$ cat src/rtl/pulse_stretch_pkg.sv
// Shared definitions for the pulse stretcher: FSM state encoding and default sizing.
package pulse_stretch_pkg;

    typedef enum logic [1:0] {
        ST_IDLE = 2'b00,
        ST_HOLD = 2'b01,
        ST_GAP  = 2'b10
    } state_e;

    localparam int DEFAULT_CW  = 8;
    localparam int DEFAULT_GAP = 2;

endpackage

$ cat src/rtl/load_down_counter.sv
// Loadable down-counter with a zero flag; saturates at zero instead of wrapping.
module load_down_counter
    import pulse_stretch_pkg::*;
#(
    parameter int CW = DEFAULT_CW
) (
    input  logic          clk,
    input  logic          rst,
    input  logic          load,
    input  logic [CW-1:0] load_val,
    input  logic          dec,
    output logic          zero
);

    logic [CW-1:0] cnt_q;
    logic [CW-1:0] cnt_d;

    always_comb begin
        cnt_d = cnt_q;
        if (load) begin
            cnt_d = load_val;
        end else if (dec && (cnt_q != '0)) begin
            cnt_d = cnt_q - CW'(1);
        end
    end

    always_ff @(posedge clk or posedge rst) begin
        if (rst) begin
            cnt_q <= '0;
        end else begin
            cnt_q <= cnt_d;
        end
    end

    assign zero = (cnt_q == '0);

endmodule

$ cat src/rtl/pulse_stretch.sv
// Stretches a one-cycle shot into a level of programmable length, followed by a
// forced-low guard gap; supports retrigger during the hold.
module pulse_stretch
    import pulse_stretch_pkg::*;
#(
    parameter int CW  = DEFAULT_CW,
    parameter int GAP = DEFAULT_GAP
) (
    input  logic          clk,
    input  logic          rst,
    input  logic          shot,
    input  logic [CW-1:0] len,
    input  logic          retrig,
    output logic          level,
    output logic          busy,
    output logic          done,
    output logic          missed
);

    localparam logic [CW-1:0] GAP_LOAD = (GAP > 0) ? CW'(GAP - 1) : '0;

    state_e        state_q, state_d;
    logic          level_q, level_d;
    logic          busy_q, busy_d;
    logic          done_q, done_d;
    logic          missed_q, missed_d;
    logic          cnt_load;
    logic [CW-1:0] cnt_val;
    logic          cnt_dec;
    logic          cnt_zero;
    logic [CW-1:0] len_load;

    // len==0 behaves as len==1, so both load a count of zero.
    assign len_load = (len == '0) ? '0 : (len - CW'(1));

    load_down_counter #(.CW(CW)) u_cnt (
        .clk      (clk),
        .rst      (rst),
        .load     (cnt_load),
        .load_val (cnt_val),
        .dec      (cnt_dec),
        .zero     (cnt_zero)
    );

    always_comb begin
        state_d  = state_q;
        cnt_load = 1'b0;
        cnt_val  = len_load;
        cnt_dec  = 1'b0;
        done_d   = 1'b0;
        missed_d = 1'b0;
        case (state_q)
            ST_IDLE: begin
                if (shot) begin
                    state_d  = ST_HOLD;
                    cnt_load = 1'b1;
                end
            end
            ST_HOLD: begin
                // A retrigger takes priority over expiry on the final hold cycle.
                if (shot && retrig) begin
                    cnt_load = 1'b1;
                end else begin
                    missed_d = shot;
                    if (cnt_zero) begin
                        done_d = 1'b1;
                        if (GAP > 0) begin
                            state_d  = ST_GAP;
                            cnt_load = 1'b1;
                            cnt_val  = GAP_LOAD;
                        end else begin
                            state_d = ST_IDLE;
                        end
                    end else begin
                        cnt_dec = 1'b1;
                    end
                end
            end
            ST_GAP: begin
                missed_d = shot;
                if (cnt_zero) begin
                    state_d = ST_IDLE;
                end else begin
                    cnt_dec = 1'b1;
                end
            end
            default: begin
                state_d  = ST_IDLE;
                cnt_load = 1'b1;
                cnt_val  = '0;
            end
        endcase
        level_d = (state_d == ST_HOLD);
        busy_d  = (state_d != ST_IDLE);
    end

    always_ff @(posedge clk or posedge rst) begin
        if (rst) begin
            state_q  <= ST_IDLE;
            level_q  <= 1'b0;
            busy_q   <= 1'b0;
            done_q   <= 1'b0;
            missed_q <= 1'b0;
        end else begin
            state_q  <= state_d;
            level_q  <= level_d;
            busy_q   <= busy_d;
            done_q   <= done_d;
            missed_q <= missed_d;
        end
    end

    assign level  = level_q;
    assign busy   = busy_q;
    assign done   = done_q;
    assign missed = missed_q;

endmodule

$ cat config.mk
export PLATFORM = ihp-sg13g2
export DESIGN_NAME = pulse_stretch
export DESIGN_NICKNAME = d
export VERILOG_FILES = /design/src/rtl/pulse_stretch_pkg.sv /design/src/rtl/load_down_counter.sv /design/src/rtl/pulse_stretch.sv
export SDC_FILE = /design/constraint.sdc
export NUM_CORES = 1
export LEC_CHECK = 0
export BUFFER_PORTS_ARGS = -buffer_cell sg13g2_buf_2
export CAP_MARGIN = 10
export CORE_ASPECT_RATIO = 1.5
export CORE_UTILIZATION = 24
export CTS_CLUSTER_DIAMETER = 120
export DETAILED_ROUTE_END_ITERATION = 10
export SKIP_CTS_REPAIR_TIMING = 1
export SLEW_MARGIN = 40
export SYNTH_ARGS = -nofsm -noshare
export SYNTH_HDL_FRONTEND = slang
export SYNTH_SLANG_ARGS = --single-unit
$ cat constraint.sdc
create_clock -name clk -period 2.81 [get_ports clk]
set_input_delay 0.1405 -clock clk [delete_from_list [all_inputs] [get_ports clk]]
set_output_delay 0.1405 -clock clk [all_outputs]
set_load 0.03 [all_outputs]
After elaboration in Yosys (flattened, before gate mapping)

Index checks and enable logic that the tools add are counted.

Flip-flop bits (word level): 14
Input port bits: 12
Output and inout port bits: 4

Reduce and logical (&&, ||, !) cells: 9
Add/sub/neg operators: 2
Equal/unequal tests: 3
Mux-type cells: 22

Operators with widths:

| kind                                             | count |
|---|---|
| two-way mux 8 bit                                | 5 |
| logical NOT 8 bit                                | 2 |
| case mux 8 bit (2 select lines)                  | 1 |
| subtractor 8 x 1 -> 8 bit, second input constant | 2 |
| two-way mux 1 bit                                | 8 |
| two-way mux 2 bit                                | 4 |
| nonzero test 8 bit                               | 1 |
| case mux 2 bit (3 select lines)                  | 1 |
| == test 2 x 1 -> 1 bit, second input constant    | 2 |
| case mux 1 bit (2 select lines)                  | 2 |
| nonzero test 2 bit                               | 2 |
| case mux 1 bit (3 select lines)                  | 1 |
| == test 2 bit, second input constant             | 1 |
| logical AND 1 bit                                | 2 |
| logical NOT 2 bit                                | 1 |
| OR reduction 2 bit                               | 1 |

Logic depth before layout (Yosys ltp)

Gate-level depths: netlist of the first run.

Depth in word-level cells: 7
Gate-level depth with buffers: 6
Depth with buffers taken out: 5

By module

A second synthesis of the first run with hierarchy kept.

Cell total of the unflattened synthesis: 113
Area, all modules: 1,581.9 um^2

Modules (own cells, without submodules):

| module            | cells an instance | instances | sequential area each (um^2) | area each (um^2) |
|---|---|---|---|---|
| load_down_counter | 57                | 1         | 391.9                       | 841.7 |
| pulse_stretch     | 56                | 1         | 244.9                       | 740.3 |

Worst setup path before layout of the first run

No wires, ideal clock.

Path type: register to register
From: register state_q[0]
To: register u_cnt.cnt_q[1]
Library setup time: 0.129 ns
Data arrival time: 0.973 ns
Slack: 1.708 ns
Period minus slack after synthesis: 1.102 ns
Cell stages (with the launch flop): 7
Path through: dfrbpq_1 > nor2b_2 > o21ai_1 > buf_8 > nor2_2 > a22oi_1 > o21ai_1

Longest elaborated chain between the ends: 4
Elaborated cells between the ends (all ways): 10
Those cells by class: eq/ne: 2; mux: 4; reduce/logical: 4

RTL lines:

| element                                                                                | line                                         | RTL |
|---|---|---|
| start, declared                                                                        | pulse_stretch.sv:22                          | `state_e state_q, state_d;` |
| start signal, assigned                                                                 | pulse_stretch.sv:105                         | `state_q <= state_d;` |
| == test 2 bit, or another cell as far along                                            | pulse_stretch.sv:52                          | `case (state_q)` |
| OR reduction 2 bit (no source line) or case mux 1 bit (2 select lines) (tied branches) | --                                           |  |
| case mux 8 bit (2 select lines) or logical AND 1 bit (tied branches)                   | pulse_stretch.sv:52, load_down_counter.sv:22 |  |
| two-way mux 8 bit or nonzero test 2 bit (tied branches)                                | --                                           |  |
| end signal, assigned                                                                   | load_down_counter.sv:31                      | `cnt_q <= cnt_d;` |
| end, declared                                                                          | load_down_counter.sv:15                      | `logic [CW-1:0] cnt_q;` |

Parallel ways exist; a longest one is shown, timed or not.
A chain may end at the register's enable or synchronous reset.

Worst setup path after layout of the first run

From: register state_q[1]
To: register u_cnt.cnt_q[0]

The elaborated chain is that of the path after synthesis.

==> results.json, run 1 <==
{
  "status": "finished clean",
  "synthesis.nets": 127,
  "drive_gt1_frac": 0.207,
  "cts_max_level": 1,
  "netlist.top_cell.by_area": "dfrbpq_1",
  "hold_depth": 2,
  "core-area_um2": 6650,
  "min_path_type": "input port to register",
  "crit_fanout": 8,
  "wl_per_cell_um": 22.5,
  "crit_path_end_kind": "register",
  "antenna_found_initial": 0,
  "syn-instance-count": 115,
  "max_cap_violations": 0,
  "finClkSkew_ns": 0.00124,
  "max_slew_margin": 0.857,
  "cts_tree": "built",
  "routed_wl_mm": 3.04,
  "arrival_ns": 1.40,
  "nNetsFinal": 148,
  "clk_path_buf_depth": 2,
  "grt_usage": 0.0307,
  "routed-wl-metal3_mm": 1.04,
  "power.leakage_nw": 303,
  "gr-total-overflow": 0,
  "timing.final.crit_share": 0.478,
  "drt-pass1-iter-count": 4,
  "drv_fanout": 0,
  "root_buffer": "buf_4",
  "numCtsBuffers": 3,
  "drv_slew": 0,
  "cts_num_sinks": 13,
  "synth_commonest_cells": "o21ai_1 (18), dfrbpq_1 (13), nor2_1 (12)",
  "fmax_mhz": 745,
  "worst_slack_ns": 1.47,
  "report.final.hold_viol_count": 0,
  "drtAntennaViolNets": 0,
  "grt_first_pass_wirelength_mm": 4.89,
  "drt_iter0_markers": 89,
  "vdd_drop_max_uv": 1950,
  "vias": 844,
  "setup-tns-final_ns": 0,
  "ys_seq_elements": 13,
  "place_ws_ns": 1.49,
  "synth_top_area_frac": 0.382,
  "yosysWarnings": 1,
  "die_w_um": 103,
  "rsz0062_at_grt": "no",
  "metal2Wirelength_mm": 1.97,
  "yosysSeqAreaShare": 0.382,
  "placed_cell_area_um2": 1770,
  "ios": 16,
  "area_growth_pct": 9.13,
  "insertion_delay_ns": 0.18,
  "clk_pin_slew_ns": 0.05,
  "die_y_um": 137,
  "dp_hpwl_mm": 2.47,
  "grt_max_degree": 9,
  "gp_congestion": 0.466,
  "setup_violations": 0,
  "port_buffers": 15,
  "ys.flop_type": "dfrbpq_1",
  "syn_area_um2": 1670,
  "synth_area_leaders": "dfrbpq_1 (38%), o21ai_1 (9.8%), nor2_1 (5.2%)",
  "worst_ep_required_time_ns": 2.87,
  "grt_pass1_vias": 822,
  "nWellTaps": 0,
  "fin_area_um2": 1820,
  "max_slew.worst_pin.slew_ns": 0.359,
  "route.metal4.wl_um": 35,
  "rr_worst_depth": 6,
  "powerDensity_nw_per_um2": 354,
  "drc": 0,
  "dieArea_um2": 14100,
  "start_util": 0.251,
  "rows": 26,
  "avgViaCountPerCell": 6.25,
  "postSynthAreaPerCell_um2": 14.5,
  "period_minus_slack_ns": 1.34,
  "startpoint_type": "register",
  "diodes": 0,
  "path_class": "register to register",
  "yosysMostFrequentCell": "o21ai_1",
  "synth_cell_type_count": 26
}
## worst max-delay path: stages (launching register included)
cell      delay, ns
dfrbpq_1       0.26
nand2b_1       0.17
o21ai_1        0.29
buf_1          0.23
nor3_1         0.09
a21oi_1        0.08
mux2_1         0.10
## cell type report
type / instances / area, um2
clock buffer: 3 / 43.5
clock inverter: 1 / 5.44
inverter: 7 / 38.1
sequential: 13 / 637
fill: 480 / 4830
multi-input combinational: 92 / 933
timing repair buffer: 19 / 165
## routing by layer
layer   track usage  vias to the layer above  share of wire
Metal2       0.0955                      369           0.65
Metal1            -                      463              -
Metal3       0.0352                       12           0.34
Metal4            0                        0          0.011
Metal5            0                        -              0
## flip-flops by register name, indices dropped and copies added (netlist names)
register and cells:
done 1, u_cnt.cnt_q 8, state_q 2, missed 1, busy 1
## layout by cell type, fill, tap and decap left out, types with 8 or more instances in the layout
| cell type | synthesis | final |
|---|---|---|
| nand2_1 | 9 | 9 |
| o21ai_1 | 18 | 18 |
| nor3_1 | 9 | 9 |
| dfrbpq_1 | 13 | 13 |
| buf_2 | 0 | 15 |
| inv_1 | 7 | 8 |
| a21oi_1 | 8 | 8 |
| nor2_1 | 12 | 12 |
## logic make-up after synthesis
group	Yosys count	synth area share
AOI/OAI and AO/OA	31	0.175
buffers and inverters	10	0.0598
DFF	13	0.382
muxes	4	0.0435
and+or+nand+nor	57	0.340
## final timing paths
kind                            slack (ns)              to            from
max in group asynchronous             2.23  u_cnt.cnt_q[7]             rst
worst min register to register        0.31  u_cnt.cnt_q[7]  u_cnt.cnt_q[7]
min in group asynchronous             0.28  u_cnt.cnt_q[1]             rst
worst max-delay path                  1.47  u_cnt.cnt_q[0]      state_q[1]
worst min-delay path                  0.15          missed            shot
worst max register to register        1.47  u_cnt.cnt_q[0]      state_q[1]
## power by group
group	total (W)	internal, W	switching, W
clock network	0.0000803	0.0000405	0.0000395
logic	0.000180	0.0000744	0.000106
registers	0.000385	0.000339	0.0000454
## through the flow
stage                     hold WS [ns]  std cells  power [W]  utilization
final                            0.146        135   0.000645        0.274
after global routing             0.146        135   0.000684        0.274
after CTS                        0.143        135   0.000648        0.274
after detailed placement         0.299        131   0.000568        0.267
after global placement           0.296        131   0.000569        0.267
after floorplan                  0.230        115   0.000521            -
Note: power is estimated with default switching activity, not from simulation.
==> run 2: changes to the inputs <==
Clock period 2.81 ns to 1.1 ns, I/O delays scaled along.
==> run 2 against run 1 <==
  * Count of clock-buffer cells in the layout unchanged
  * Critical path type unchanged
  * Sequential power rose to 2.5 times the previous value
  * Utilization up 3.0 points
  * Clock skew up 0.0021 ns
  * Combinational power rose to 3.2 times the previous value
==> results.json, run 2 (synthesis results as in run 1) <==
{
  "clk_path_buf_depth": 2,
  "path_class": "register to register",
  "max_slew_margin": 0.912,
  "vias": 905,
  "die_w_um": 103,
  "vdd_drop_max_uv": 3450,
  "cts_tree": "built",
  "drv_slew": 0,
  "top_regs": "u_cnt.cnt_q x8, state_q x2",
  "top_register": "u_cnt.cnt_q",
  "finClkSkew_ns": 0.00332,
  "numCtsBuffers": 3,
  "drv_fanout": 0,
  "grt_first_pass_wirelength_mm": 5.43,
  "setup_violations": 0,
  "diodes": 0,
  "metal2Wirelength_mm": 2.14,
  "dp_hpwl_mm": 2.67,
  "grt_max_degree": 9,
  "routed_wl_mm": 3.21,
  "crit_fanout": 4,
  "fmax_mhz": 951,
  "drt_iter0_markers": 68,
  "rsz0062_at_grt": "yes",
  "largest_reg_flops": 8,
  "min_path_type": "input port to register",
  "place_inst": 152,
  "startpoint_type": "register",
  "arrival_ns": 1.09,
  "placed_cell_area_um2": 1950,
  "die_y_um": 137,
  "fin_area_um2": 2020,
  "gp_congestion": 0.467,
  "timing.final.crit_share": 0.956,
  "drt-pass1-iter-count": 4,
  "setup-tns-final_ns": 0,
  "crit_path_end_kind": "register",
  "cts_max_level": 1,
  "insertion_delay_ns": 0.17,
  "grt_usage": 0.0336,
  "period_minus_slack_ns": 1.05,
  "max_cap_violations": 0,
  "port_buffers": 15,
  "route.metal4.wl_um": 64,
  "cts_num_sinks": 13,
  "clk_pin_slew_ns": 0.05,
  "max_slew.worst_pin.slew_ns": 0.220,
  "status": "finished clean",
  "dieArea_um2": 14100,
  "drc": 0,
  "worst_ep_required_time_ns": 1.14,
  "core-area_um2": 6650,
  "power.leakage_nw": 294,
  "gr-total-overflow": 0,
  "root_buffer": "buf_4",
  "grt_pass1_vias": 924,
  "design_power_total_w": 0.00173,
  "rows": 26,
  "routed-wl-metal3_mm": 1.01,
  "drtAntennaViolNets": 0,
  "report.final.hold_viol_count": 0,
  "start_util": 0.251,
  "most-common-layout-cells": "buf_1 (24), o21ai_1 (18), buf_2 (17)",
  "fin_hold_ws_ns": 0.0591,
  "nWellTaps": 0,
  "fillCellCount": 467,
  "nNetsFinal": 171,
  "drive_gt1_frac": 0.215,
  "antenna_found_initial": 0,
  "ios": 16,
  "instances_no_fill": 158,
  "area_growth_pct": 21.0,
  "wl_per_cell_um": 20.3,
  "powerDensity_nw_per_um2": 858,
  "avgViaCountPerCell": 5.73,
  "layout_commonest_cell": "buf_1"
}
[run 2: final timing paths]
path | to | slack (ns) | cells after the start | start
min | missed | 0.06 | 2 | shot
max | u_cnt.cnt_q[5] | 0.05 | 6 | u_cnt.cnt_q[2]
max in group asynchronous | u_cnt.cnt_q[5] | 0.69 | 3 | rst
max reg2reg | u_cnt.cnt_q[5] | 0.05 | 6 | u_cnt.cnt_q[2]
min reg2reg | u_cnt.cnt_q[7] | 0.31 | 2 | u_cnt.cnt_q[7]
min in group asynchronous | u_cnt.cnt_q[2] | 0.20 | 2 | rst
[run 2: final cells by class]
| cell class | instances | area [um2] | area share |
|---|---|---|---|
| flip-flops and latches | 13 | 640 | 0.317 |
| clock inverters | 1 | 5.44 | 0.00270 |
| repair buffers | 42 | 352 | 0.174 |
| clock buffers | 3 | 43.5 | 0.0216 |
| multi-input cells | 92 | 940 | 0.465 |
| inverters | 7 | 38.1 | 0.0189 |
[run 2: critical path, stage by stage, from the launching register on]
cell and delay, ns:
dfrbpq_2 0.21, nor4_2 0.17, buf_2 0.13, nand2_1 0.07, nor4_2 0.17, a21oi_1 0.06, o21ai_1 0.10
[run 2: per-layer routing]
| metal | GRT usage | vias to the layer above | part of all wire |
|---|---|---|---|
| Metal5 | 0 | - | 0 |
| Metal2 | 0.104 | 387 | 0.67 |
| Metal1 | - | 510 | - |
| Metal4 | 0 | 0 | 0.020 |
| Metal3 | 0.0393 | 8 | 0.31 |
[run 2: report_power, final]
part / switching, W / internal, W / total (W)
clock: 0.0000965 / 0.000103 / 0.000200
combinational: 0.000322 / 0.000247 / 0.000569
sequential: 0.0000921 / 0.000871 / 0.000963
total: 0.000511 / 0.00122 / 0.00173
[run 2: stage by stage]
step	utilization	setup WS [ns]
after global placement	0.292	0.0302
after CTS	0.300	0.00836
after floorplan	-	0.0848
after global routing	0.304	-0.0284
final	0.304	0.0489
after detailed placement	0.292	0.0329
==> run 3: changes to the inputs <==
Clock period 1.1 ns to 1.3 ns, I/O delays scaled along.
==> run 3 against run 2 <==
  * Cell count shrank 9.5%
  * Final area shrank 6.0%
  * Utilization shrank 1.8 points
  * Global-route usage shrank 0.18 points
  * Power shrank 19%
  * Die area is the same
  * Non-clock buffer count shrank 15
==> results.json, run 3 (synthesis results as in run 1) <==
{
  "numCtsBuffers": 3,
  "dp_hpwl_mm": 2.49,
  "drtAntennaViolNets": 0,
  "power.leakage_nw": 301,
  "cts_num_sinks": 13,
  "clk_path_buf_depth": 2,
  "max_slew.worst_pin.slew_ns": 0.316,
  "grt_first_pass_wirelength_mm": 5.09,
  "placed_cell_area_um2": 1830,
  "crit_fanout": 6,
  "setup-tns-final_ns": 0,
  "root_buffer": "buf_4",
  "clk_pin_slew_ns": 0.05,
  "drt_iter0_markers": 105,
  "cp_top_family": "simple AND/OR/NAND/NOR gates",
  "ios": 16,
  "status": "finished clean",
  "rows": 26,
  "cts_max_level": 1,
  "drc": 0,
  "powerDensity_nw_per_um2": 743,
  "seq_area_um2": 637,
  "max_slew_margin": 0.874,
  "wl_per_cell_um": 21.1,
  "slowest_delay_ns": 0.23,
  "max_cap_violations": 0,
  "timing.final.crit_share": 0.904,
  "grt_usage": 0.0318,
  "gr-total-overflow": 0,
  "path_class": "register to register",
  "fmax_mhz": 851,
  "worst_slack_ns": 0.124,
  "gp_congestion": 0.467,
  "largest_reg_flops": 8,
  "nNetsFinal": 156,
  "setup_violations": 0,
  "arrival_ns": 1.22,
  "top_regs": "u_cnt.cnt_q x8, state_q x2",
  "place_ws_ns": 0.179,
  "critPathSlowestCell": "dfrbpq_1",
  "multi_input_area_um2": 933,
  "report.final.hold_viol_count": 0,
  "core-area_um2": 6650,
  "drv_fanout": 0,
  "insertion_delay_ns": 0.17,
  "drt-pass1-iter-count": 4,
  "startpoint_type": "register",
  "cts_tree": "built",
  "avgViaCountPerCell": 6.08,
  "antenna_found_initial": 0,
  "period_minus_slack_ns": 1.18,
  "nWellTaps": 0,
  "dieArea_um2": 14100,
  "vias": 870,
  "vdd_drop_max_uv": 2590,
  "crit_path_end_kind": "register",
  "rsz0062_at_grt": "no",
  "worst_ep_required_time_ns": 1.34,
  "fin_area_um2": 1900,
  "port_buffers": 15,
  "die_w_um": 103,
  "area_growth_pct": 13.7,
  "fillCellCount": 477,
  "drive_gt1_frac": 0.210,
  "cp_common_cell": "o21ai_1",
  "grt_pass1_vias": 846,
  "grt_max_degree": 9,
  "drv_slew": 0,
  "diodes": 0,
  "top_register": "u_cnt.cnt_q",
  "die_y_um": 137,
  "routed_wl_mm": 3.02,
  "most-common-layout-cells": "o21ai_1 (18), buf_2 (16), dfrbpq_1 (13)",
  "worst-path-buf-inv": 1,
  "layout_commonest_cell": "o21ai_1",
  "start_util": 0.251,
  "min_path_type": "input port to register",
  "cp_cell_sequence": "nor2b_2 > o21ai_1 > buf_1 > nor4_2 > a21oi_1 > o21ai_1",
  "finClkSkew_ns": 0.00229
}
run 3: changes by cell type in the layout (fill, tap and decap cells not counted):
cell | before | now
buf_1 | 24 | 10
buf_2 | 17 | 16
nor3_2 | 2 | 1
nor3_1 | 8 | 9
dfrbpq_1 | 11 | 13
dfrbpq_2 | 2 | 0
run 3: worst paths after layout:
kind | from | to | slack [ns] | depth (start not counted)
setup / recovery | state_q[0] | u_cnt.cnt_q[5] | 0.12 | 6
hold / removal | shot | missed | 0.07 | 2
setup reg to reg | state_q[0] | u_cnt.cnt_q[5] | 0.12 | 6
hold reg to reg | u_cnt.cnt_q[7] | u_cnt.cnt_q[7] | 0.31 | 2
max in group asynchronous | rst | u_cnt.cnt_q[5] | 0.89 | 3
min in group asynchronous | rst | u_cnt.cnt_q[1] | 0.20 | 2
run 3: through the flow:
| stage | hold slack, ns | total power [W] | std cells | utilization |
|---|---|---|---|---|
| after global routing | 0.0727 | 0.00151 | 143 | 0.285 |
| after global placement | 0.256 | 0.00124 | 137 | 0.276 |
| after detailed placement | 0.258 | 0.00124 | 137 | 0.276 |
| after floorplan | 0.154 | 0.00113 | 115 | - |
| after CTS | 0.0680 | 0.00142 | 141 | 0.283 |
| final | 0.0736 | 0.00141 | 143 | 0.285 |
run 3: area by class of cell:
class,count,area share
Inverter,7,0.0201
Clock buffer,3,0.0229
Multi-Input combinational cell,92,0.491
Clock inverter,1,0.00287
Timing Repair Buffer,27,0.127
Sequential cell,13,0.336
run 3: where the power goes:
group	internal [W]	switching (W)	total [W]
registers	0.000734	0.0000967	0.000831
logic	0.000176	0.000233	0.000410
clock network	0.0000873	0.0000813	0.000169
total	0.000998	0.000411	0.00141
run 3: worst reg2reg max path: stages (launching register included):
cell      delay, ns
dfrbpq_1       0.23
nor2b_2        0.19
o21ai_1        0.17
buf_1          0.11
nor4_2         0.16
a21oi_1        0.08
o21ai_1        0.10
run 3: metal layers:
layer   global-route usage  routed length [um]
Metal5                   0                   0
Metal4                   0                  31
Metal3              0.0362                1010
Metal2              0.0992                1990
